## src/rtl/serial_shift_register.sv

```systemverilog
// Serial-in/serial-out shift register with parallel load, parallel readout
// and shift-direction control. Serves as a bit-serial delay line or as a
// serialiser/deserialiser stage between a serial link and word-wide logic.
// Controls not needed by an instance should be tied to shift_en=1, load=0,
// dir=0 and par_in='0, which gives a plain WIDTH-stage serial delay.
module serial_shift_register #(
  parameter int unsigned          WIDTH     = 4,
  parameter logic [WIDTH-1:0]     RESET_VAL = '0
) (
  input  logic             clk,
  input  logic             reset,     // asynchronous, active low
  input  logic             data_in,
  input  logic             shift_en,
  input  logic             load,
  input  logic             dir,       // 0: toward MSB, 1: toward LSB
  input  logic [WIDTH-1:0] par_in,
  output logic             data_out,
  output logic [WIDTH-1:0] par_out
);

  logic [WIDTH-1:0] q;

  // Register update: async clear, then load > shift > hold.
  always_ff @(posedge clk or negedge reset) begin
    if (!reset) begin
      q <= RESET_VAL;
    end else if (load) begin
      q <= par_in;
    end else if (shift_en) begin
      if (!dir) begin
        q <= {q[WIDTH-2:0], data_in};
      end else begin
        q <= {data_in, q[WIDTH-1:1]};
      end
    end
  end

  // Serial output taps the far end for the current direction; no extra flop,
  // so a dir change moves the tap immediately.
  always_comb begin
    data_out = dir ? q[0] : q[WIDTH-1];
    par_out  = q;
  end

endmodule

```

## config.mk

```make
export PLATFORM = asap7
export DESIGN_NAME = serial_shift_register
export DESIGN_NICKNAME = d
export VERILOG_FILES = /design/src/rtl/serial_shift_register.sv
export SDC_FILE = /design/constraint.sdc
export NUM_CORES = 1
export LEC_CHECK = 0
export ABC_AREA = 1
export BUFFER_PORTS_ARGS = -buffer_cell BUFx2_ASAP7_75t_R
export CAP_MARGIN = 0
export CORE_AREA = 1 1 5.1 5.3
export CORNER = TC
export DETAILED_ROUTE_END_ITERATION = 8
export DIE_AREA = 0 0 6.1 6.3
export PLACE_DENSITY = 0.66
export SYNTH_ARGS = -nofsm -noshare
export SYNTH_HDL_FRONTEND = slang
export SYNTH_SLANG_ARGS = --single-unit
```

## constraint.sdc

```tcl
# times in ps, capacitances in fF
create_clock -name clk -period 140 [get_ports clk]
set_input_delay 7 -clock clk [delete_from_list [all_inputs] [get_ports clk]]
set_output_delay 7 -clock clk [all_outputs]
set_load 10 [all_outputs]
```

Yosys cells after proc, flatten, opt, wreduce, memory -nomap -nowiden
Index checks and enable logic that the tools add are counted.
{"block": "classes", "div": 0, "multipliers": 0, "add_sub_neg": 0, "shifts": 0, "n_eq_ne": 0, "reduce_logical": 1, "muxes": 4, "n_lt_le_gt_ge": 0, "bitwise_logic": 0}
{"operator": "2-to-1 mux 4 bit", "n": 3}
{"operator": "nonzero test 2 bit", "n": 1}
{"operator": "2-to-1 mux 1 bit", "n": 1}
{"block": "totals", "mem_bits_rw": 0, "latchBits": 0, "output_inout_bits": 5, "regBits": 4, "mem_count": 0, "romBits": 0, "inputBits": 10}

Depth between registers and ports, before layout
Gate-level depths: netlist of the first run.
{"block": "depth", "depth_word": 3, "ltp_mapped": 5, "depth_no_buf": 4}

Worst setup path before layout of the first run
OpenSTA, ideal clock, no wires.
{"block": "synth_timing", "kind": "reg-to-reg", "from": "register par_out[1] (netlist name)", "to": "register q[1] (netlist: par_out[1])", "t_required_ps": 116.6, "t_arrival_ps": 168.2, "slack_ps": -51.6, "path_buffers": 0, "stages_incl_launch_ff": 4, "setup_ps": 23.4, "synth_period_minus_slack_ps": 191.6, "path_cell_list": "DFFASRHQNx1 INVx1 AOI21x1 NAND2x2"}
{"item": "end signal: assignment", "line": "28", "rtl": "q <= par_in;"}
{"item": "end signal: assignment", "line": "31", "rtl": "q <= {q[WIDTH-2:0], data_in};"}
{"item": "end signal: assignment", "line": "33", "rtl": "q <= {data_in, q[WIDTH-1:1]};"}
{"item": "end: declaration", "line": "21", "rtl": "logic [WIDTH-1:0] q;"}

Worst setup path in the final report of the first run
{"block": "layout_timing", "from": "register q[3] (netlist: par_out[3])", "to": "output port data_out"}
{"block": "layout_via", "elab_chain_cells": 1}
{"item": "2-to-1 mux 1 bit", "line": "41", "rtl": "data_out = dir ? q[0] : q[WIDTH-1];"}
{"item": "end: declaration", "line": "17", "rtl": "output logic data_out,"}
No other way between the ends.

==> impl_metrics.env, run 1 <==
export IMPL_period_minus_slack_ps=169
export IMPL_synth_avg_cell_area_um2=0.127
export IMPL_route_detailed_drc=0
export IMPL_fmax_mhz=5910
export IMPL_dpl_cell_area_um2=7.20
export IMPL_violations="negative setup slack"
export IMPL_intPower_w=0.0000846
export IMPL_syn_to_final_growth_pct=62.3
export IMPL_pwr_share_clk=0.244
export IMPL_htreeDepth=1
export IMPL_grt_max_degree=9
export IMPL_fp_dieH_um=6.30
export IMPL_r2r_cells=4
export IMPL_clockBufferDepth=2
export IMPL_status="complete, but fails checks"
export IMPL_rsz0062_at_grt="true"
export IMPL_vias=414
export IMPL_synth_compound_area_frac=0.196
export IMPL_dieArea_um2=38.4
export IMPL_power_density_nw_per_um2=17000
export IMPL_port_buffers=14
export IMPL_drive_above_1_share=0.614
export IMPL_synth_comb_area_leader="simple AND/OR/NAND/NOR gates"
export IMPL_worstSetupPathType="reg -> out"
export IMPL_maxCapViolations=0
export IMPL_synth_xor_area_share=0
export IMPL_fin_crit_sh=1.21
export IMPL_synthCells=41
export IMPL_io_pins=15
export IMPL_crit_path_top_delay_cell="DFFASRHQNx1"
export IMPL_gp_congestion=0.472
export IMPL_cp_depth=3
export IMPL_finalSetupViolCount=9
export IMPL_wl_m3_um=50
export IMPL_endpoint_kind="primary output"
export IMPL_crit_family="flip-flops"
export IMPL_clock_root_buffer="BUFx2"
export IMPL_multi_input_area_um2=3.05
export IMPL_crit_buf_inv=1
export IMPL_rrSetupSlack_ps=-20
export IMPL_cp_slowest_stage_delay_ps=60
export IMPL_skew_ps=1.31
export IMPL_start_util=0.318
export IMPL_finalNetCount=82
export IMPL_rows=15
export IMPL_cts_num_sinks=4
export IMPL_setup_slack_ps=-29.3
export IMPL_grt_pass1_vias=471
export IMPL_worstReg2RegStart="par_out[2]$_DFFE_PN0P_"
export IMPL_nFillCells=117
export IMPL_antenna_cells=0
export IMPL_clock_latency_ps=34
export IMPL_drt_m2_wl_um=36
export IMPL_m4WireLength_um=10
export IMPL_hpwl_um=83.4
export IMPL_gr_usage_all_layers=0.0397
export IMPL_crit_required_ps=133
export IMPL_total_power_w=0.000144
export IMPL_ys_warnings_count=1
export IMPL_drt_total_wl_um=102
export IMPL_drv_slew=0
export IMPL_grt_pass1_wl_um=180
export IMPL_worstHoldPathType="in -> reg"
export IMPL_clk_pin_slew_ps=10
export IMPL_chipWidth_um=6.10
export IMPL_cts_tree="built"
export IMPL_final_hold_viol_count=0
export IMPL_switching_share=0.413
export IMPL_power_leakage_nw=6.22
export IMPL_comb_power_share=0.517
export IMPL_synth_fa_ha_area_frac=0
export IMPL_vias_per_cell=4.14
export IMPL_yosysUniqueCellTypes=13
export IMPL_core_area_um2=16.4
export IMPL_finalInstanceArea_um2=8.47
export IMPL_cts_made_buffers=3
export IMPL_worst_ep_arrival_time_ps=162
export IMPL_regArea_um2=1.52
export IMPL_slew_headroom=0.839
export IMPL_hold_worst_slack_ps=9.39
export IMPL_syn_area_um2=5.22
export IMPL_endpoint="data_out"
export IMPL_firstDrtPassIters=2
export IMPL_synth_simple_area_share=0.385
export IMPL_worstPathCellList="NOR2x1 -> AO21x2 -> BUFx6f"
export IMPL_ys_seq_area_frac=0.291
export IMPL_gr_total_overflow=0
export IMPL_drt_iter0_drc=9
export IMPL_ys_ff_latch=4
export IMPL_stdcell_count=100
export IMPL_setup_worst_path_start_class="flop"
export IMPL_place_inst=88
export IMPL_worst_pin_slew_ps=51.4
export IMPL_critical_path_peak_fanout=2
export IMPL_startpoint="par_out[3]$_DFFE_PN0P_"
export IMPL_routedWlPerCell_um=1.02
export IMPL_power_switching_w=0.0000594
export IMPL_peakVddDrop_mv=4.20
export IMPL_seqPwrFrac=0.239
export IMPL_drt_antenna_violating_nets=0
export IMPL_largest_register_ff_count=4
export IMPL_reg2reg_to="par_out[3]$_DFFE_PN0P_"
-- cell families (layout without fill, tap and decap cells) --
logic type,after synthesis,count (layout)
flops,4,4
buf+inv,8,34
other cells,1,4
compound gates,9,9
simple gates,19,19
-- power groups by stage --
stage / clock (W) / sequential [W] / combinational (W)
floorplan: 0 / 0.0000363 / 0.0000449
global route: 0.0000380 / 0.0000346 / 0.0000770
CTS: 0.0000353 / 0.0000344 / 0.0000749
global placement: 0 / 0.0000359 / 0.0000574
detailed placement: 0 / 0.0000360 / 0.0000577
finish: 0.0000351 / 0.0000344 / 0.0000745
-- worst min-delay path, cell delays in order --
cell     delay, ps
BUFx2           15
AND2x2          18
AOI21x1          9
NAND2x2          7
-- cells in the mapped netlist --
cell / number / area [µm²]
AND2x2: 4 / 0.350
AND2x4: 1 / 0.146
AO21x1: 1 / 0.0875
AOI21x1: 4 / 0.467
BUFx12f: 1 / 0.262
DFFASRHQNx1: 4 / 1.52
INVx1: 6 / 0.262
INVx5: 1 / 0.102
NAND2x2: 4 / 0.583
NOR2x1: 9 / 0.787
NOR2x2: 1 / 0.146
OAI21x1: 4 / 0.467
TIEHIx1: 1 / 0.0437
-- how the worst min path moves through the flow --
stage	slack, ps	cells past startpoint	end	from
after floorplan	-14	0	par_out[0]$_DFFE_PN0P_	reset
after global placement	2	1	par_out[1]$_DFFE_PN0P_	reset
after detailed placement	3	1	par_out[1]$_DFFE_PN0P_	reset
after CTS	10	4	par_out[3]$_DFFE_PN0P_	par_in[3]
after global routing	9	4	par_out[3]$_DFFE_PN0P_	par_in[3]
final	9	4	par_out[3]$_DFFE_PN0P_	par_in[3]
-- area by class of cell --
class,count,area share
multi-input combinational,28,0.360
timing repair buffer,24,0.255
sequential,4,0.179
tap,30,0.103
inverter,7,0.0568
clock buffer,3,0.0258
tie,4,0.0207
-- metrics by stage --
stage	TNS, ps	setup WS, ps	utilization
after floorplan	-68.3	-14.7	-
after global placement	-25.4	-7.18	0.439
after detailed placement	-32.3	-10.7	0.439
after CTS	-149	-28.7	0.516
after global routing	-186	-34.2	0.516
final	-149	-29.3	0.516
-- metal layers --
layer | global-route usage | vias to the layer above | share of wire
M7 | 0 | - | 0
M6 | 0 | 0 | 0
M5 | 0.0261 | 0 | 0.049
M4 | 0.0252 | 8 | 0.098
M3 | 0.0732 | 19 | 0.49
M2 | 0.0721 | 210 | 0.35
M1 | - | 177 | -
-- repair_timing --
item                       CTS  global route
hold buffers                 3             0
hold endpoints to repair     4             0
setup endpoints to repair    8             9
gates resized for setup     13             0
pin swaps                    6             0
setup buffers                6             0
-- cell usage in the layout (no fill, tap or decap) --
cell,synthesis,final
AO21x2,0,1
INVx3,0,4
BUFx6f,0,4
INVx5,1,1
NOR2x2,1,1
DFFASRHQNx1,4,4
NOR2x1,9,9
TIEHIx1,1,4
BUFx3,0,8
NAND2x2,4,4
AOI21x1,4,4
OAI21x1,4,4
INVx1,6,2
AND2x4,1,1
AND2x2,4,4
BUFx2,0,15
Power figures use the tool's default switching activity.
==> inputs of run 2 (changes only) <==
ABC_CLOCK_PERIOD_IN_PS = 140   (was default)
MAX_ROUTING_LAYER = M5   (was default)
SLEW_MARGIN = 15   (was default)
==> run 2 against run 1 <==
  * The run still ends with negative setup slack unresolved
  * Clock skew is essentially flat
  * Final area increased by 5.5%
  * Critical path depth is the same
  * Clock power about the same
  * Sequential power is essentially flat
  * Die area is the same
  * Sequential share of layout area fell by 0.93 points
  * Largest cell class unchanged
==> impl_metrics.env, run 2 (synthesized netlist as in run 1, its figures left out) <==
export IMPL_status="complete, but fails checks"
export IMPL_violations="negative setup slack"
export IMPL_final_hold_viol_count=0
export IMPL_crit_required_ps=133
export IMPL_htreeDepth=1
export IMPL_grt_use_m4=0.0161
export IMPL_min_delay_start="par_in[0]"
export IMPL_rrSetupSlack_ps=-21
export IMPL_dieArea_um2=38.4
export IMPL_cts_made_buffers=3
export IMPL_startpoint="par_out[3]$_DFFE_PN0P_"
export IMPL_peakVddDrop_mv=3.38
export IMPL_fin_crit_sh=1.22
export IMPL_busiest_layer="M3"
export IMPL_core_area_um2=16.4
export IMPL_min_to="par_out[0]$_DFFE_PN0P_"
export IMPL_crit_path_top_delay_cell="DFFASRHQNx1"
export IMPL_fp_dieH_um=6.30
export IMPL_dpl_cell_area_um2=7.20
export IMPL_vias=431
export IMPL_r2r_cells=5
export IMPL_clock_latency_ps=34
export IMPL_power_density_nw_per_um2=17000
export IMPL_cts_num_sinks=4
export IMPL_endpoint_kind="primary output"
export IMPL_firstDrtPassIters=1
export IMPL_worstSetupPathType="reg -> out"
export IMPL_rsz0062_at_grt="true"
export IMPL_vias_per_cell=4.23
export IMPL_power_leakage_nw=6.97
export IMPL_crit_buf_inv=1
export IMPL_route_detailed_drc=0
export IMPL_layout_commonest_cell="BUFx2"
export IMPL_drv_slew=0
export IMPL_drt_antenna_violating_nets=0
export IMPL_worstReg2RegStart="par_out[3]$_DFFE_PN0P_"
export IMPL_gr_usage_all_layers=0.0526
export IMPL_drt_total_wl_um=109
export IMPL_gp_congestion=0.518
export IMPL_critical_path_peak_fanout=2
export IMPL_m2_usage=0.0783
export IMPL_largest_register_ff_count=4
export IMPL_hpwl_um=83.2
export IMPL_crit_family="flip-flops"
export IMPL_cts_tree="built"
export IMPL_finalSetupViolCount=9
export IMPL_clockBufferDepth=2
export IMPL_grt_util_m3=0.0806
export IMPL_grt_pass1_wl_um=183
export IMPL_hold_worst_slack_ps=9.91
export IMPL_worstHoldPathType="in -> reg"
export IMPL_clk_pin_slew_ps=10
export IMPL_setup_slack_ps=-30.2
export IMPL_fmax_mhz=5880
export IMPL_total_power_w=0.000152
export IMPL_rows=15
export IMPL_chipWidth_um=6.10
export IMPL_finalNetCount=84
export IMPL_period_minus_slack_ps=170
export IMPL_slew_headroom=0.836
export IMPL_hold_depth=4
export IMPL_io_pins=15
export IMPL_grt_pass1_vias=460
export IMPL_skew_ps=1.34
export IMPL_syn_to_final_growth_pct=71.2
export IMPL_routedWlPerCell_um=1.07
export IMPL_gr_total_overflow=0
export IMPL_clock_root_buffer="BUFx2"
export IMPL_drt_iter0_drc=0
export IMPL_finalInstanceArea_um2=8.94
export IMPL_cp_slowest_stage_delay_ps=60
export IMPL_worst_pin_slew_ps=52.4
export IMPL_mostFrequentLayoutCells="BUFx2 (15), NOR2x1 (9), BUFx3 (7), BUFx6f (6)"
export IMPL_setup_worst_path_start_class="flop"
export IMPL_worst_ep_arrival_time_ps=163
export IMPL_start_util=0.318
export IMPL_reg2reg_to="par_out[3]$_DFFE_PN0P_"
export IMPL_port_buffers=14
export IMPL_grt_max_degree=9
export IMPL_maxCapViolations=0
export IMPL_antenna_cells=0
export IMPL_worstPathCellList="NOR2x1 -> AO21x2 -> BUFx6f"
export IMPL_drive_above_1_share=0.625
==> run 2: final cells by class <==
| cell class | instances | area (µm²) |
|---|---|---|
| fillers | 108 | 7.46 |
| multi-input cells | 28 | 3.05 |
| repair buffers | 26 | 2.62 |
| flip-flops and latches | 4 | 1.52 |
| well taps | 30 | 0.875 |
| inverters | 7 | 0.481 |
| clock buffers | 3 | 0.219 |
| tie cells | 4 | 0.175 |
==> run 2: how the worst max path moves through the flow <==
| stage | endpoint | slack (ps) | cells after the start |
|---|---|---|---|
| 3_3_place_gp | data_out | -7 | 3 |
| 2_1_floorplan | par_out[1]$_DFFE_PN0P_ | -15 | 3 |
| 6_report | data_out | -30 | 3 |
| 5_1_grt | data_out | -35 | 3 |
| 4_1_cts | data_out | -29 | 3 |
| 3_5_place_dp | par_out[2]$_DFFE_PN0P_ | -11 | 4 |
==> run 2: timing repair <==
item,4_1_cts,5_1_grt
setup buffers,7,1
pin swaps,7,1
endpoints found under the setup margin,8,9
hold endpoints to repair,4,0
resized for setup,15,4
hold buffers,3,0
==> run 2: worst reg2reg max path, delay by kind of cell (launching register included) <==
kind | cells | stage delay (ps)
flip-flops | 1 | 62
buffers and inverters | 3 | 55
AND/OR/NAND/NOR | 1 | 14
AO/OA/AOI/OAI | 1 | 13
==> run 2: power breakdown <==
| part | leakage, nW | internal (W) | switching (W) |
|---|---|---|---|
| clock | 0.205 | 0.0000215 | 0.0000135 |
| combinational | 6.08 | 0.0000386 | 0.0000441 |
| sequential | 0.689 | 0.0000308 | 0.00000346 |
==> run 2: through the flow <==
stage          setup TNS, ps  cells  utilization  setup WS (ps)
3_3_place_gp           -25.5     88        0.439          -7.21
2_1_floorplan          -68.3     44            -          -14.7
6_report                -159    102        0.545          -30.2
4_1_cts                 -167    101        0.525          -29.0
3_5_place_dp           -32.4     88        0.439          -11.2
5_1_grt                 -202    102        0.545          -35.2
==> run 2: layer usage <==
metal	routed length, µm	part of all wire
M4	6	0.055
M6	0	0
M2	42	0.39
M7	0	0
M3	55	0.50
M5	5	0.046
==> inputs of run 3 (changes only) <==
REMOVE_ABC_BUFFERS = 1   (was default)
SKIP_CTS_REPAIR_TIMING = 1   (was default)
==> run 3 against run 2 <==
  * The flow still finishes with violations (negative setup slack)
  * Critical endpoint unchanged
  * Critical path type unchanged
  * Combinational power decreased by 11%
  * Global-route usage fell by 1.1 points
  * Largest cell class unchanged
  * Sequential power rose by 2%
==> impl_metrics.env, run 3 (synthesized netlist as in run 1, its figures left out) <==
export IMPL_status="complete, but fails checks"
export IMPL_violations="negative setup slack"
export IMPL_worstSetupPathType="reg -> out"
export IMPL_worstPathCellList="NOR2x1 -> AO21x1 -> BUFx6f"
export IMPL_peakVddDrop_mv=4.57
export IMPL_start_util=0.318
export IMPL_drt_iter0_drc=1
export IMPL_route_detailed_drc=0
export IMPL_io_pins=15
export IMPL_finalInstanceArea_um2=8.47
export IMPL_dpl_cell_area_um2=6.98
export IMPL_dieArea_um2=38.4
export IMPL_power_density_nw_per_um2=16800
export IMPL_finalNetCount=82
export IMPL_cts_made_buffers=3
export IMPL_setup_worst_path_start_class="flop"
export IMPL_antenna_cells=0
export IMPL_drt_total_wl_um=98
export IMPL_worst_pin_slew_ps=50.9
export IMPL_vias=399
export IMPL_nFillCells=104
export IMPL_gr_total_overflow=0
export IMPL_crit_family="flip-flops"
export IMPL_clock_latency_ps=34
export IMPL_hpwl_um=77.4
export IMPL_grt_max_degree=9
export IMPL_chipWidth_um=6.10
export IMPL_syn_to_final_growth_pct=62.3
export IMPL_place_inst=87
export IMPL_critical_path_peak_fanout=3
export IMPL_gr_usage_all_layers=0.0413
export IMPL_gp_congestion=0.471
export IMPL_fin_crit_sh=1.23
export IMPL_worst_ep_arrival_time_ps=165
export IMPL_hold_worst_slack_ps=10.1
export IMPL_mostFrequentLayoutCells="BUFx2 (15), NOR2x1 (9), BUFx3 (7), BUFx6f (5)"
export IMPL_cts_num_sinks=4
export IMPL_crit_path_top_delay_cell="DFFASRHQNx1"
export IMPL_htreeDepth=1
export IMPL_min_delay_start="par_in[3]"
export IMPL_vias_per_cell=3.99
export IMPL_maxCapViolations=0
export IMPL_slew_headroom=0.841
export IMPL_clockBufferDepth=2
export IMPL_fp_dieH_um=6.30
export IMPL_grt_pass1_vias=380
export IMPL_routedWlPerCell_um=0.980
export IMPL_core_area_um2=16.4
export IMPL_finalSetupViolCount=9
export IMPL_crit_buf_inv=1
export IMPL_worstHoldPathType="in -> reg"
export IMPL_cp_slowest_stage_delay_ps=66
export IMPL_largest_register_ff_count=4
export IMPL_stdcell_count=100
export IMPL_firstDrtPassIters=2
export IMPL_worstReg2RegStart="par_out[3]$_DFFE_PN0P_"
export IMPL_drt_antenna_violating_nets=0
export IMPL_grt_pass1_wl_um=151
export IMPL_crit_required_ps=133
export IMPL_port_buffers=14
export IMPL_final_hold_viol_count=0
export IMPL_clock_root_buffer="BUFx2"
export IMPL_startpoint="par_out[3]$_DFFE_PN0P_"
export IMPL_clk_pin_slew_ps=9
export IMPL_cts_tree="built"
export IMPL_layout_commonest_cell="BUFx2"
export IMPL_drive_above_1_share=0.600
export IMPL_rows=15
export IMPL_skew_ps=1.12
export IMPL_period_minus_slack_ps=172
export IMPL_rsz0062_at_grt="true"
export IMPL_power_leakage_nw=6.22
export IMPL_endpoint_kind="primary output"
export IMPL_drv_slew=0
export IMPL_fmax_mhz=5810
export IMPL_setup_slack_ps=-32.0
run 3: worst paths after layout:
check,cells past startpoint,end,slack (ps)
worst max-delay path,3,data_out,-32
worst min-delay path,4,par_out[3]$_DFFE_PN0P_,10
worst max register to register,5,par_out[3]$_DFFE_PN0P_,-25
worst min register to register,3,par_out[2]$_DFFE_PN0P_,85
max in group asynchronous,4,par_out[3]$_DFFE_PN0P_,113
min in group asynchronous,4,par_out[1]$_DFFE_PN0P_,11
run 3: tightest hold or removal path: cells and delay by family:
kind / cells / cell delay [ps]
buffers and inverters: 1 / 15
AO/OA/AOI/OAI: 1 / 9
AND/OR/NAND/NOR: 2 / 25
run 3: final cells by class:
type | count | area (µm²) | share of cell area
multi-input combinational | 28 | 3.03 | 0.358
tie | 4 | 0.175 | 0.0207
tap | 30 | 0.875 | 0.103
inverter | 7 | 0.437 | 0.0516
sequential | 4 | 1.52 | 0.179
clock buffer | 3 | 0.219 | 0.0258
timing repair buffer | 24 | 2.22 | 0.262
run 3: power breakdown:
group          leakage [nW]  internal [W]  total (W)  switching (W)
sequential            0.689     0.0000309  0.0000349     0.00000399
combinational          5.33     0.0000322  0.0000737      0.0000415
clock                 0.205     0.0000215  0.0000339      0.0000124
run 3: metal layers:
layer / track usage / routed length [µm]
M2: 0.0505 / 29
M3: 0.0610 / 51
M4: 0.0218 / 8
M7: - / 0
M5: 0.0239 / 8
M6: - / 0
run 3: through the flow:
step / setup slack [ps] / setup TNS (ps) / util / total power, W
6_report: -32.0 / -164 / 0.516 / 0.000142
5_1_grt: -36.3 / -200 / 0.516 / 0.000148
4_1_cts: -43.1 / -182 / 0.439 / 0.000124
3_5_place_dp: -6.07 / -14.4 / 0.426 / 0.0000896
3_3_place_gp: -5.35 / -14.3 / 0.426 / 0.0000895
2_1_floorplan: -51.6 / -255 / - / 0.0000751
